This design was run with a modified .lib file in place of the original IHP SG13G2 PDK's. Gate delays, capacitances and power were changed (see the excerpt below), so these are not the results of the original IHP SG13G2. The PDK's .lef, .gds and wire RC files are unchanged.

File: config.mk
export PLATFORM = ihp-sg13g2
export DESIGN_NAME = reg_bank_mp_flat
export DESIGN_NICKNAME = d
export VERILOG_FILES = /design/src/rtl/reg_bank_pkg.sv /design/src/rtl/reg_bank_mp_if.sv /design/src/rtl/reg_scoreboard.sv /design/src/rtl/reg_bank_mp.sv /design/src/flat_wrapper.sv
export SDC_FILE = /design/constraint.sdc
export NUM_CORES = 2
export LEC_CHECK = 0
export ABC_AREA = 1
export BUFFER_PORTS_ARGS = -buffer_cell sg13g2_buf_2
export CAP_MARGIN = 40
export CORE_MARGIN = 24
export CORE_UTILIZATION = 52
export DETAILED_ROUTE_END_ITERATION = 6
export GPL_TIMING_DRIVEN = 1
export LIB_FILES = /design/modified/sg13g2_stdcell_typ_1p20V_25C.lib
export PLACE_DENSITY = 0.75
export REMOVE_ABC_BUFFERS = 1
export SYNTH_ARGS = -nofsm -noshare
export SYNTH_HDL_FRONTEND = slang
export SYNTH_SLANG_ARGS = --single-unit
File: constraint.sdc
create_clock -name clk -period 7.6 [get_ports clk]
set_input_delay 0.38 -clock clk [delete_from_list [all_inputs] [get_ports clk]]
set_output_delay 0.38 -clock clk [all_outputs]
set_load 0.01 [all_outputs]
File: src/rtl/reg_bank_pkg.sv
// Shared defaults and named register indices for the multi-port register bank.
package reg_bank_pkg;
  localparam int DATA_W   = 32;
  localparam int ADDR_W   = 5;
  localparam int NUM_REGS = 17;
  localparam int SP_IDX   = 16;
  localparam int SP_RESET = 1023;

  localparam int ZERO = 0;
  localparam int RET  = 16;

  // Register 0 is hard-wired and indices past the array are not backed by storage.
  function automatic logic addr_legal(input int addr, input int num_regs);
    return (addr != ZERO) && (addr < num_regs);
  endfunction
endpackage

File: src/rtl/reg_bank_mp_if.sv
// Decode/writeback side of the register bank: read ports, write ports, load claims and busy flags.
interface reg_bank_mp_if #(
  parameter int DATA_W = reg_bank_pkg::DATA_W,
  parameter int ADDR_W = reg_bank_pkg::ADDR_W
);
  logic        [ADDR_W-1:0] rs;
  logic        [ADDR_W-1:0] rt;
  logic signed [DATA_W-1:0] rdData1;
  logic signed [DATA_W-1:0] rdData2;
  logic                     wrEn0;
  logic        [ADDR_W-1:0] wrAddr0;
  logic signed [DATA_W-1:0] wrData0;
  logic                     wrEn1;
  logic        [ADDR_W-1:0] wrAddr1;
  logic signed [DATA_W-1:0] wrData1;
  logic                     claimEn;
  logic        [ADDR_W-1:0] claimAddr;
  logic                     busy1;
  logic                     busy2;

  // No handshake: reads and busy lookups are combinational, writes and claims commit on the clock edge.
  modport master (
    output rs, rt, wrEn0, wrAddr0, wrData0, wrEn1, wrAddr1, wrData1, claimEn, claimAddr,
    input  rdData1, rdData2, busy1, busy2
  );
  modport slave (
    input  rs, rt, wrEn0, wrAddr0, wrData0, wrEn1, wrAddr1, wrData1, claimEn, claimAddr,
    output rdData1, rdData2, busy1, busy2
  );
endinterface

File: src/rtl/reg_scoreboard.sv
// Pending-load bits: set by a load claim, cleared by load writeback, set wins on a same-address tie.
module reg_scoreboard #(
  parameter int NUM_REGS = reg_bank_pkg::NUM_REGS,
  parameter int ADDR_W   = reg_bank_pkg::ADDR_W
) (
  input  logic              clk,
  input  logic              rst,
  input  logic              claim_en,
  input  logic [ADDR_W-1:0] claim_addr,
  input  logic              clr_en,
  input  logic [ADDR_W-1:0] clr_addr,
  input  logic [ADDR_W-1:0] rd_addr1,
  input  logic [ADDR_W-1:0] rd_addr2,
  output logic              busy1,
  output logic              busy2
);
  import reg_bank_pkg::*;

  logic [NUM_REGS-1:0] pending;
  logic [NUM_REGS-1:0] pending_nxt;

  always_ff @(posedge clk or posedge rst) begin
    if (rst) pending <= '0;
    else     pending <= pending_nxt;
  end

  // Address compares against each index keep out-of-range addresses from touching any bit.
  always_comb begin
    pending_nxt = pending;
    for (int i = 0; i < NUM_REGS; i++) begin
      if (clr_en && clr_addr == ADDR_W'(i)) pending_nxt[i] = 1'b0;
      if (claim_en && i != ZERO && claim_addr == ADDR_W'(i)) pending_nxt[i] = 1'b1;
    end
  end

  always_comb begin
    busy1 = 1'b0;
    busy2 = 1'b0;
    for (int i = 0; i < NUM_REGS; i++) begin
      if (rd_addr1 == ADDR_W'(i)) busy1 = pending[i];
      if (rd_addr2 == ADDR_W'(i)) busy2 = pending[i];
    end
  end
endmodule

File: src/rtl/reg_bank_mp.sv
// Two-read/two-write register bank with r0 hard-wired to zero, optional write bypass and load scoreboard.
module reg_bank_mp #(
  parameter int                          DATA_W   = reg_bank_pkg::DATA_W,
  parameter int                          NUM_REGS = reg_bank_pkg::NUM_REGS,
  parameter int                          ADDR_W   = reg_bank_pkg::ADDR_W,
  parameter int                          SP_IDX   = reg_bank_pkg::RET,
  parameter logic [DATA_W-1:0]           SP_RESET = DATA_W'(reg_bank_pkg::SP_RESET),
  parameter int                          BYPASS   = 1
) (
  input  logic        clk,
  input  logic        rst,
  reg_bank_mp_if.slave bus
);
  import reg_bank_pkg::*;

  // Register 0 has no storage; reads of it fall through to the zero default.
  logic        [DATA_W-1:0] regs [1:NUM_REGS-1];
  logic                     wr0_ok;
  logic                     wr1_ok;
  logic signed [DATA_W-1:0] rd1;
  logic signed [DATA_W-1:0] rd2;
  logic                     busy1_raw;
  logic                     busy2_raw;

  // While reset is held, writes are neither stored nor forwarded.
  assign wr0_ok = !rst && bus.wrEn0 && addr_legal(int'(bus.wrAddr0), NUM_REGS);
  assign wr1_ok = !rst && bus.wrEn1 && addr_legal(int'(bus.wrAddr1), NUM_REGS);

  always_ff @(posedge clk or posedge rst) begin
    if (rst) begin
      for (int i = 1; i < NUM_REGS; i++)
        regs[i] <= (i == SP_IDX) ? SP_RESET : '0;
    end else begin
      for (int i = 1; i < NUM_REGS; i++) begin
        if (wr1_ok && bus.wrAddr1 == ADDR_W'(i))      regs[i] <= bus.wrData1;
        else if (wr0_ok && bus.wrAddr0 == ADDR_W'(i)) regs[i] <= bus.wrData0;
      end
    end
  end

  always_comb begin
    rd1 = '0;
    rd2 = '0;
    for (int i = 1; i < NUM_REGS; i++) begin
      if (bus.rs == ADDR_W'(i)) rd1 = regs[i];
      if (bus.rt == ADDR_W'(i)) rd2 = regs[i];
    end
    // Load writeback is applied last so it overrides the ALU port, matching the collision rule.
    if (BYPASS != 0) begin
      if (wr0_ok && bus.wrAddr0 == bus.rs) rd1 = bus.wrData0;
      if (wr0_ok && bus.wrAddr0 == bus.rt) rd2 = bus.wrData0;
      if (wr1_ok && bus.wrAddr1 == bus.rs) rd1 = bus.wrData1;
      if (wr1_ok && bus.wrAddr1 == bus.rt) rd2 = bus.wrData1;
    end
  end

  reg_scoreboard #(
    .NUM_REGS (NUM_REGS),
    .ADDR_W   (ADDR_W)
  ) u_scoreboard (
    .clk        (clk),
    .rst        (rst),
    .claim_en   (bus.claimEn),
    .claim_addr (bus.claimAddr),
    .clr_en     (bus.wrEn1),
    .clr_addr   (bus.wrAddr1),
    .rd_addr1   (bus.rs),
    .rd_addr2   (bus.rt),
    .busy1      (busy1_raw),
    .busy2      (busy2_raw)
  );

  assign bus.rdData1 = rd1;
  assign bus.rdData2 = rd2;
  // A load landing this cycle is being forwarded, so the consumer need not stall.
  assign bus.busy1 = busy1_raw && !((BYPASS != 0) && wr1_ok && bus.wrAddr1 == bus.rs);
  assign bus.busy2 = busy2_raw && !((BYPASS != 0) && wr1_ok && bus.wrAddr1 == bus.rt);
endmodule

File: src/flat_wrapper.sv
// flat-port wrapper written by rule: the top's interface ports become plain ports
module reg_bank_mp_flat import reg_bank_pkg::*;
#(
  parameter int                          DATA_W   = reg_bank_pkg::DATA_W,
  parameter int                          NUM_REGS = reg_bank_pkg::NUM_REGS,
  parameter int                          ADDR_W   = reg_bank_pkg::ADDR_W,
  parameter int                          SP_IDX   = reg_bank_pkg::RET,
  parameter logic [DATA_W-1:0]           SP_RESET = DATA_W'(reg_bank_pkg::SP_RESET),
  parameter int                          BYPASS   = 1
)
  (clk, rst, bus_rs, bus_rt, bus_wrEn0, bus_wrAddr0, bus_wrData0, bus_wrEn1, bus_wrAddr1, bus_wrData1, bus_claimEn, bus_claimAddr, bus_rdData1, bus_rdData2, bus_busy1, bus_busy2);
  reg_bank_mp_if #(.DATA_W(DATA_W), .ADDR_W(ADDR_W)) bus_i ();
  input  logic clk;
  input  logic rst;
  input wire logic [$bits(bus_i.rs)-1:0] bus_rs;
  input wire logic [$bits(bus_i.rt)-1:0] bus_rt;
  input wire logic [$bits(bus_i.wrEn0)-1:0] bus_wrEn0;
  input wire logic [$bits(bus_i.wrAddr0)-1:0] bus_wrAddr0;
  input wire logic [$bits(bus_i.wrData0)-1:0] bus_wrData0;
  input wire logic [$bits(bus_i.wrEn1)-1:0] bus_wrEn1;
  input wire logic [$bits(bus_i.wrAddr1)-1:0] bus_wrAddr1;
  input wire logic [$bits(bus_i.wrData1)-1:0] bus_wrData1;
  input wire logic [$bits(bus_i.claimEn)-1:0] bus_claimEn;
  input wire logic [$bits(bus_i.claimAddr)-1:0] bus_claimAddr;
  output wire logic [$bits(bus_i.rdData1)-1:0] bus_rdData1;
  output wire logic [$bits(bus_i.rdData2)-1:0] bus_rdData2;
  output wire logic [$bits(bus_i.busy1)-1:0] bus_busy1;
  output wire logic [$bits(bus_i.busy2)-1:0] bus_busy2;
  assign bus_i.rs = bus_rs;
  assign bus_i.rt = bus_rt;
  assign bus_i.wrEn0 = bus_wrEn0;
  assign bus_i.wrAddr0 = bus_wrAddr0;
  assign bus_i.wrData0 = bus_wrData0;
  assign bus_i.wrEn1 = bus_wrEn1;
  assign bus_i.wrAddr1 = bus_wrAddr1;
  assign bus_i.wrData1 = bus_wrData1;
  assign bus_i.claimEn = bus_claimEn;
  assign bus_i.claimAddr = bus_claimAddr;
  assign bus_rdData1 = bus_i.rdData1;
  assign bus_rdData2 = bus_i.rdData2;
  assign bus_busy1 = bus_i.busy1;
  assign bus_busy2 = bus_i.busy2;
  reg_bank_mp #(.DATA_W(DATA_W), .NUM_REGS(NUM_REGS), .ADDR_W(ADDR_W), .SP_IDX(SP_IDX), .SP_RESET(SP_RESET), .BYPASS(BYPASS)) u_core (.clk(clk), .rst(rst), .bus(bus_i));
endmodule
File: ihp-sg13g2_excerpts/config.mk
# Some lines of ihp-sg13g2/config.mk
# The design's config.mk overrides what is set with ?=.
export DONT_USE_CELLS += \
sg13g2_lgcp_1 \
sg13g2_sighold \
sg13g2_slgcp_1 \
sg13g2_dfrbp_2
export CORE_MARGIN ?= 17.5
export PLACE_DENSITY ?= 0.65
export MIN_ROUTING_LAYER    ?= Metal2
export MAX_ROUTING_LAYER    ?= Metal5
File: ihp-sg13g2_excerpts/tech.lef
# Some lines of ihp-sg13g2/lef/sg13g2_tech.lef
LAYER Metal1
  TYPE ROUTING ;
  DIRECTION HORIZONTAL ;
  PITCH 0.42 ;
  WIDTH 0.16 ;
END Metal1
LAYER Metal2
  TYPE ROUTING ;
  DIRECTION VERTICAL ;
  PITCH 0.48 ;
  WIDTH 0.20 ;
END Metal2
LAYER Metal3
  TYPE ROUTING ;
  DIRECTION HORIZONTAL ;
  PITCH 0.42 ;
  WIDTH 0.20 ;
END Metal3
LAYER Metal4
  TYPE ROUTING ;
  DIRECTION VERTICAL ;
  PITCH 0.48 ;
  WIDTH 0.20 ;
END Metal4
LAYER Metal5
  TYPE ROUTING ;
  DIRECTION HORIZONTAL ;
  PITCH 0.42 ;
  WIDTH 0.20 ;
END Metal5
# Some lines of ihp-sg13g2/lef/sg13g2_stdcell.lef
SITE CoreSite
  CLASS CORE ;
  SIZE 0.48 BY 3.78 ;
END CoreSite
File: ihp-sg13g2_excerpts/setRC.tcl
# Some lines of ihp-sg13g2/setRC.tcl
# kohm/um and pF/um, for estimates until the routed wires are extracted.
set_layer_rc -layer Metal2 -resistance 2.53519E-03 -capacitance 1.69121E-04
set_layer_rc -layer Metal3 -resistance 1.54329E-03 -capacitance 1.82832E-04
set_layer_rc -layer Metal4 -resistance 6.31424E-04 -capacitance 1.66454E-04
set_layer_rc -layer Metal5 -resistance 6.84051E-04 -capacitance 8.57431E-05
set_wire_rc -signal -resistance 2.07259E-03 -capacitance 1.73072E-04
set_wire_rc -clock -resistance 2.48603E-03 -capacitance 1.44812E-04
File: ihp-sg13g2_excerpts/modified/cells.lib
/* modified .lib (not the original values) */
/* An excerpt, not the whole library; the values are the modified ones that the flow read. Cells:
   for some kinds of gate, the type with the most instances after synthesis. Some cells of the worst
   setup path after synthesis are included. Delay tables are given for some arcs of that path, cut
   to the rows and columns near its slews and loads. The other tables are samples, cut to their
   first index points. Everything else is left out. */
/* /design/modified/sg13g2_stdcell_typ_1p20V_25C.lib (modified) */
library (sg13g2_stdcell_typ_1p20V_25C) {
  delay_model : table_lookup;
  capacitive_load_unit (1,pf);
  leakage_power_unit : "1pW";
  time_unit : "1ns";
  voltage_unit : "1V";
  nom_voltage : 1.2;
  power_lut_template (POWER_7x7ds1) {
    variable_1 : input_transition_time;
    variable_2 : total_output_net_capacitance;
  }
  lu_table_template (TIMING_DELAY_7x7ds1) {
    variable_1 : input_net_transition;
    variable_2 : total_output_net_capacitance;
  }
  power_lut_template (passive_POWER_7x1ds1) {
    variable_1 : input_transition_time;
  }
  cell (sg13g2_a21oi_1) {
    area : 9.072;
    cell_leakage_power : 261.008;
    pin (Y) {
      direction : "output";
      function : "!((A1*A2)+B1)";
      timing () {
        related_pin : "A1";
        timing_sense : negative_unate;
        timing_type : combinational;
        cell_rise (TIMING_DELAY_7x7ds1) {
          index_1 ("0.0186, 0.0966");
          index_2 ("0.001, 0.0234, 0.039");
          values ( \
            "0.0525394, 0.200147, 0.300984", \
            "0.0813655, 0.236501, 0.337813" \
          );
        }
      }
    }
    pin (A1) {
      direction : "input";
      capacitance : 0.00213988;
    }
    pin (A2) {
      direction : "input";
      capacitance : 0.00216514;
    }
    pin (B1) {
      direction : "input";
      capacitance : 0.00204359;
    }
  }
  cell (sg13g2_and2_1) {
    area : 9.072;
    cell_leakage_power : 308.246;
    pin (X) {
      direction : "output";
      function : "(A*B)";
      timing () {
        related_pin : "B";
        timing_sense : positive_unate;
        timing_type : combinational;
        cell_rise (TIMING_DELAY_7x7ds1) {
          index_1 ("0.0186, 0.0966");
          index_2 ("0.001, 0.0234");
          values ( \
            "0.0503137, 0.099192", \
            "0.0722652, 0.121704" \
          );
        }
      }
    }
    pin (A) {
      direction : "input";
      capacitance : 0.00246628;
    }
    pin (B) {
      direction : "input";
      capacitance : 0.00246004;
    }
  }
  cell (sg13g2_buf_1) {
    area : 7.2576;
    cell_leakage_power : 151.134;
    pin (X) {
      direction : "output";
      function : "A";
    }
    pin (A) {
      direction : "input";
      capacitance : 0.00208232;
    }
  }
  cell (sg13g2_buf_8) {
    area : 23.5872;
    pin (X) {
      direction : "output";
      function : "A";
      timing () {
        related_pin : "A";
        timing_sense : positive_unate;
        timing_type : combinational;
        cell_rise (TIMING_DELAY_7x7ds1) {
          index_1 ("0.0186, 0.0966");
          index_2 ("0.001, 0.1872, 0.312");
          values ( \
            "0.0592226, 0.136434, 0.182933", \
            "0.0992992, 0.177757, 0.224098" \
          );
        }
      }
    }
    pin (A) {
      direction : "input";
      capacitance : 0.00788052;
    }
  }
  cell (sg13g2_dfrbpq_1) {
    area : 48.9888;
    cell_leakage_power : 730.038;
    pin (Q) {
      direction : "output";
      function : "IQ";
      timing () {
        related_pin : "CLK";
        timing_sense : non_unate;
        timing_type : rising_edge;
        cell_rise (TIMING_DELAY_7x7ds1) {
          index_1 ("0.0186, 0.0966, 0.174");
          index_2 ("0.001, 0.0234, 0.039");
          values ( \
            "0.187574, 0.265867, 0.317846", \
            "0.23266, 0.311642, 0.363761", \
            "0.263462, 0.3423, 0.394405" \
          );
        }
      }
    }
    pin (CLK) {
      direction : "input";
      capacitance : 0.00218805;
      internal_power () {
        rise_power (passive_POWER_7x1ds1) {
          index_1 ("0.0186, 0.0966");
          values ( \
            "0.0115991, 0.0111935" \
          );
        }
      }
    }
    pin (D) {
      direction : "input";
      capacitance : 0.0011215;
    }
    pin (RESET_B) {
      direction : "input";
      capacitance : 0.00401846;
    }
    ff (IQ,IQN) {
      clear : "RESET_B'";
      clocked_on : "CLK";
      next_state : "D";
    }
  }
  cell (sg13g2_inv_1) {
    area : 5.4432;
    cell_leakage_power : 169.479;
    pin (Y) {
      direction : "output";
      function : "!(A)";
    }
    pin (A) {
      direction : "input";
      capacitance : 0.00283878;
    }
  }
  cell (sg13g2_inv_4) {
    area : 10.8864;
    pin (Y) {
      direction : "output";
      function : "!(A)";
      timing () {
        related_pin : "A";
        timing_sense : negative_unate;
        timing_type : combinational;
        cell_rise (TIMING_DELAY_7x7ds1) {
          index_1 ("0.0186, 0.0966");
          index_2 ("0.72, 1.2");
          values ( \
            "0.623429, 1.02268", \
            "0.67665, 1.07664" \
          );
        }
      }
    }
    pin (A) {
      direction : "input";
      capacitance : 0.0111089;
    }
  }
  cell (sg13g2_nand2_1) {
    area : 7.2576;
    cell_leakage_power : 108.057;
    pin (Y) {
      direction : "output";
      function : "!(A*B)";
      timing () {
        related_pin : "B";
        timing_sense : negative_unate;
        timing_type : combinational;
        cell_rise (TIMING_DELAY_7x7ds1) {
          index_1 ("0.0186, 0.0966");
          index_2 ("0.001, 0.0234");
          values ( \
            "0.017741, 0.0604588", \
            "0.0349985, 0.0894269" \
          );
        }
      }
      internal_power () {
        related_pin : "B";
        rise_power (POWER_7x7ds1) {
          index_1 ("0.0186, 0.0966");
          index_2 ("0.001, 0.0234, 0.039");
          values ( \
            "0.0017647, 0.00189817, 0.00187584", \
            "0.00162669, 0.00177502, 0.00177972" \
          );
        }
      }
    }
    pin (A) {
      direction : "input";
      capacitance : 0.00259734;
    }
    pin (B) {
      direction : "input";
      capacitance : 0.00268031;
    }
  }
  cell (sg13g2_nor2_1) {
    area : 7.2576;
    cell_leakage_power : 111.947;
    pin (Y) {
      direction : "output";
      function : "!(A+B)";
      internal_power () {
        related_pin : "B";
        rise_power (POWER_7x7ds1) {
          index_1 ("0.0186, 0.0966, 0.174");
          index_2 ("0.001, 0.0234");
          values ( \
            "0.00236173, 0.00280347", \
            "0.00227354, 0.00253567", \
            "0.00243646, 0.00251228" \
          );
        }
      }
    }
    pin (A) {
      direction : "input";
      capacitance : 0.00291905;
    }
    pin (B) {
      direction : "input";
      capacitance : 0.0028023;
    }
  }
  cell (sg13g2_nor2_2) {
    area : 10.8864;
    pin (Y) {
      direction : "output";
      function : "!(A+B)";
      timing () {
        related_pin : "B";
        timing_sense : negative_unate;
        timing_type : combinational;
        cell_fall (TIMING_DELAY_7x7ds1) {
          index_1 ("0.0186, 0.0966, 0.174");
          index_2 ("0.001, 0.0234");
          values ( \
            "0.0160033, 0.0385644", \
            "0.031293, 0.0705103", \
            "0.0393513, 0.0914198" \
          );
        }
      }
    }
    pin (A) {
      direction : "input";
      capacitance : 0.00557119;
    }
    pin (B) {
      direction : "input";
      capacitance : 0.00538015;
    }
  }
  cell (sg13g2_o21ai_1) {
    area : 9.072;
    cell_leakage_power : 239.35;
    pin (Y) {
      direction : "output";
      function : "!((A1+A2)*B1)";
      timing () {
        related_pin : "A1";
        timing_sense : negative_unate;
        timing_type : combinational;
        cell_rise (TIMING_DELAY_7x7ds1) {
          index_1 ("0.0186, 0.0966");
          index_2 ("0.001, 0.0234, 0.039");
          values ( \
            "0.0735256, 0.24599, 0.364082", \
            "0.104883, 0.281635, 0.400039" \
          );
        }
      }
    }
    pin (A1) {
      direction : "input";
      capacitance : 0.0023938;
    }
    pin (A2) {
      direction : "input";
      capacitance : 0.00237183;
    }
    pin (B1) {
      direction : "input";
      capacitance : 0.00227884;
    }
  }
  cell (sg13g2_xnor2_1) {
    area : 14.5152;
    cell_leakage_power : 284.36;
    pin (Y) {
      direction : "output";
      function : "!(A^B)";
      timing () {
        related_pin : "A";
        timing_sense : non_unate;
        timing_type : combinational;
        cell_rise (TIMING_DELAY_7x7ds1) {
          index_1 ("0.0186, 0.0966, 0.174");
          index_2 ("0.001, 0.0234");
          values ( \
            "0.0391652, 0.134219", \
            "0.0589952, 0.15738", \
            "0.071314, 0.177384" \
          );
        }
      }
    }
    pin (A) {
      direction : "input";
      capacitance : 0.00416012;
    }
    pin (B) {
      direction : "input";
      capacitance : 0.00376535;
    }
  }
}
# results with the modified .lib
# Use of the excerpt's cells after synthesis
[synth_cell_usage] lib_cell="nand2_1" count=2314 area_um2=16794.1
[synth_cell_usage] lib_cell="dfrbpq_1" count=528 area_um2=25866.1
[synth_cell_usage] lib_cell="nor2_1" count=496 area_um2=3599.8
[synth_cell_usage] lib_cell="buf_1" count=194 area_um2=1408.0
[synth_cell_usage] lib_cell="buf_8" count=124 area_um2=2924.8
[synth_cell_usage] lib_cell="inv_1" count=83 area_um2=451.8
[synth_cell_usage] lib_cell="inv_4" count=26 area_um2=283.0
[synth_cell_usage] lib_cell="nor2_2" count=20 area_um2=217.7
[synth_cell_usage] lib_cell="and2_1" count=18 area_um2=163.3
[synth_cell_usage] lib_cell="xnor2_1" count=17 area_um2=246.8
[synth_cell_usage] lib_cell="o21ai_1" count=17 area_um2=154.2
[synth_cell_usage] lib_cell="a21oi_1" count=16 area_um2=145.2
[synth_cell_usage] lib_cell="other types (19)" count=1934 area_um2=19419.1
[synth_cell_usage] lib_cell="all cells" count=5787 area_um2=71673.9

# Worst setup path after synthesis, arc by arc
# No wires, ideal clock.
[synth_launch] kind="input-to-output" port_arrival_ns=0.3800
[synth_path_arcs] lib_cell="inv_4" pins="A to Y" edge_in_out="fall to rise" in_slew_ns=0.0000 fanout=530 load_cap_pF=2.1364 arc_delay_ns=1.7883
[synth_path_arcs] lib_cell="nand2_2" pins="B to Y" edge_in_out="rise to fall" in_slew_ns=2.5925 fanout=1 load_cap_pF=0.0078 arc_delay_ns=0.1729
[synth_path_arcs] lib_cell="buf_8" pins="A to X" edge_in_out="fall to fall" in_slew_ns=0.1697 fanout=6 load_cap_pF=0.0170 arc_delay_ns=0.1372
[synth_path_arcs] lib_cell="nand2_2" pins="A to Y" edge_in_out="fall to rise" in_slew_ns=0.0299 fanout=1 load_cap_pF=0.0160 arc_delay_ns=0.0307
[synth_path_arcs] lib_cell="buf_16" pins="A to X" edge_in_out="rise to rise" in_slew_ns=0.0335 fanout=8 load_cap_pF=0.0395 arc_delay_ns=0.0750
[synth_path_arcs] lib_cell="buf_16" pins="A to X" edge_in_out="rise to rise" in_slew_ns=0.0259 fanout=10 load_cap_pF=0.0460 arc_delay_ns=0.0725
[synth_path_arcs] lib_cell="and2_1" pins="B to X" edge_in_out="rise to rise" in_slew_ns=0.0272 fanout=1 load_cap_pF=0.0080 arc_delay_ns=0.0681
[synth_path_arcs] lib_cell="buf_8" pins="A to X" edge_in_out="rise to rise" in_slew_ns=0.0333 fanout=2 load_cap_pF=0.0195 arc_delay_ns=0.0744
[synth_path_arcs] lib_cell="buf_16" pins="A to X" edge_in_out="rise to rise" in_slew_ns=0.0254 fanout=10 load_cap_pF=0.0703 arc_delay_ns=0.0774
[synth_path_arcs] lib_cell="buf_16" pins="A to X" edge_in_out="rise to rise" in_slew_ns=0.0335 fanout=10 load_cap_pF=0.0473 arc_delay_ns=0.0767
[synth_path_arcs] lib_cell="nor2_2" pins="B to Y" edge_in_out="rise to fall" in_slew_ns=0.0279 fanout=1 load_cap_pF=0.0026 arc_delay_ns=0.0196
[synth_path_arcs] lib_cell="nand2_1" pins="B to Y" edge_in_out="fall to rise" in_slew_ns=0.0184 fanout=1 load_cap_pF=0.0026 arc_delay_ns=0.0208
[synth_path_arcs] lib_cell="nand2_1" pins="A to Y" edge_in_out="rise to fall" in_slew_ns=0.0161 fanout=1 load_cap_pF=0.0100 arc_delay_ns=0.0448
[synth_path_end] arrival_time_ns=3.0385 required_ns=7.2200 slack_ns=4.1815

# results with the modified .lib
==> run summary <==
Starting Density = 52.7%
Origin of the worst setup path = bus_rs[0]
Fin crit share = 40.9%
Row count = 97
Flops & latches, synth = 528
Synthesis-to-layout area growth = 4.56%
Remaining global-route overflow = 0
Layout Skew = 0 ns
Hold WC Path Type = input port to flip-flop
Failing checks = max-fanout violations
Nets@finish = 6262
Cts hold-fix bufs = 0
IO buf count = 159
Clock tree from TritonCTS = done
Largest stage delay on the critical path = 0.63 ns
Die Span X = 419 um
Max-slew violations = 0
Skew-Pair Late Insertion Delay = 0.36 ns
Remaining DRCs = 0
Leakage = 7240 nW
Max Cap Viol = 0
Max clock buf depth = 3
CP Launch Type = input port
Largest net degree at the start of global routing = 17
Syn Std Cell Area = 0.0717 mm^2
Total Wirelength = 276000 um
Post-Synthesis Cells = 5787
Crit-path slowest cell = nor2_1
Vias in the first global route = 42.2k
DIE AREA = 0.176 mm^2
Total power = 8.45 mW
Cell mode on critical path = nand2_1
Max-fanout violation count = 1
Avg Inst Size Synth = 12.4 um^2
Ports = 160
PD cells = 113 mW/mm^2
Main combinational cell family by area after synthesis = simple AND/OR/NAND/NOR gates
Setup bufs post-CTS = 0
Compound-gate portion of the synthesized area = 0.767%
Resize count post-CTS = 0
Endpoints failing hold = 0
Post-synthesis simple-gate area fraction = 50.3%
RSZ-0062 raised after global routing = false
Worst endpoint data arrival time = 2.73 ns
H-tree depth = 4
Worst-path clk slew = 0.02 ns
Final GP Congestion = 0.659
TritonRoute pass-1 iters = 6
Cell class contributing the biggest share of worst-path delay = buffers and inverters
Area leader, netlist = dfrbpq_1
XOR/XNOR Fraction of Synth Area = 0.425%
Final setup violation count = 0
ANT cells = 0
Die Y = 419 um
Setup crit end kind = output pin
Fin crit period = 3.11 ns
Maximum clock rate = 0.322 GHz
Fraction of layout cells with a size suffix above 1 = 5.68%
Synth cell types = 31
Core ar. = 0.136 mm^2
Slew margin rel. = 67.8%
Tapcell Cnt = 0
Sequential area share after synthesis = 36.1%
Worst Path Max Fanout = 8
# clock sinks = 528
Detail Route Antenna Nets = 0
Initial antenna violation count = 0
Total vias in the final route = 46.9k
Clock Tree Root = buf_16
Wire per inst = 44.7 um
Setup TNS = 0 ns
Worst Path Required = 7.22 ns
Multiplexer share of the synthesized area = 0%
CTS Buf Count = 83
Area contributors post-synth = dfrbpq_1 36%, nand2_1 23%, nand3_1 13%
Critical path class = input port to output pin
DR vias/cell = 7.59
Hold Path Origin = bus_wrData0[30]
Critical path buffer and inverter count = 5
First-pass GRT wire length = 380000 um
Commonest register cell after synthesis = dfrbpq_1
VDD IR max = 3.30 mV
RR Startpoint = u_core.regs[371]
Yosys warns = 1
Share of the synthesized area in the top cell type = 36.1%
Tot GR Track Use = 19.7%
Status = complete, but fails checks
Cell chain of the critical path = buf_2 -> nor2_1 -> buf_1 -> nand2_1 -> nor2_1 -> buf_1 -> buf_1 -> nand2_1 -> nand2_1 -> nor2_1 -> nand2_1 -> nor2_1 -> nand2_1 -> nand2_1 -> nand2_2 -> buf_2
Final HPWL from detailed placement = 207000 um
Worst-Margin Slew = 0.806 ns
Iter 0 DRT Violations = 6169
-- kinds of logic (layout without fill, tap and decap cells) --
family	after synthesis	after routing
buffers and inverters	735	1128
flip-flops	528	528
AO/OA/AOI/OAI	53	53
XOR/XNOR	21	21
AND/OR/NAND/NOR	4450	4450
-- sequential cells by signal (all words and copies together) (netlist names) --
name	count
u_core.regs	512
u_core.u_scoreboard.pending	16
-- path summary, 6_finish.rpt --
| kind | end | slack [ns] | cells past startpoint |
|---|---|---|---|
| max | bus_rdData1[23] | 4.49 | 16 |
| min | u_core.regs[190] | 0.21 | 3 |
| max reg2reg | u_core.regs[371] | 6.92 | 4 |
| min reg2reg | u_core.regs[176] | 0.31 | 2 |
| max in group asynchronous | u_core.regs[117] | 5.34 | 9 |
| min in group asynchronous | u_core.regs[379] | 0.30 | 2 |
-- cell usage in the layout, fill, tap and decap left out, types with 18 or more instances in the layout --
cell      Yosys  final
nand4_1     370    370
buf_2       172    159
inv_4        26     26
nor3_1       37     37
nor2b_1     123    123
nand2_2      25     25
buf_16       11     97
inv_1        83     83
nor2_1      496    496
nand3_1    1013   1013
nand2_1    2314   2314
nor2_2       20     20
nand2b_1     23     23
and2_1       18     18
dfrbpq_1    528    528
buf_1       194    750
-- worst reg2reg max path, stage by stage (launching register included) --
cell	delay [ns]
dfrbpq_1	0.24
inv_1	0.09
nor2_1	0.07
nor3_1	0.04
a21oi_1	0.08
-- stage by stage --
step	area, um^2	hold slack, ns	setup WS, ns	instances	utilization, %
after detailed placement	70500	0.303	4.69	6083	51.9
after global placement	70500	0.298	4.69	6083	51.9
after global routing	74900	0.131	4.52	6180	55.1
final	74900	0.206	4.49	6180	55.1
after CTS	74900	0.126	4.68	6180	55.1
after floorplan	63700	0.289	3.17	5174	-
-- final cells by class --
class | instances | area (um^2)
clock buffers | 97 | 4400
fillers | 7962 | 61100
repair buffers | 909 | 6890
flip-flops and latches | 528 | 25900
inverters | 122 | 873
multi-input cells | 4524 | 36900
-- cells in the mapped netlist, types with 16 or more instances --
cell,number
nand2_1,2314
dfrbpq_1,528
inv_4,26
inv_1,83
nor2_1,496
nor2b_1,123
nand2_2,25
nand3_1,1013
nor2_2,20
buf_1,194
o21ai_1,17
nand2b_1,23
buf_4,112
and2_1,18
a21oi_1,16
nor3_1,37
nand4_1,370
buf_8,124
buf_2,172
xnor2_1,17
-- where the power goes --
part           total [mW]  switching [mW]  internal [mW]
combinational       0.781           0.487          0.294
sequential           4.98           0.292           4.68
clock                2.69           0.889           1.79
-- per-layer routing --
layer	track usage (%)	wire [um]	vias up
Metal5	1.11	8360	-
Metal4	6.63	51400	681
Metal3	31.0	118000	4966
Metal2	41.5	98400	21300
Metal1	-	-	19900
Power figures use the tool's default switching activity.
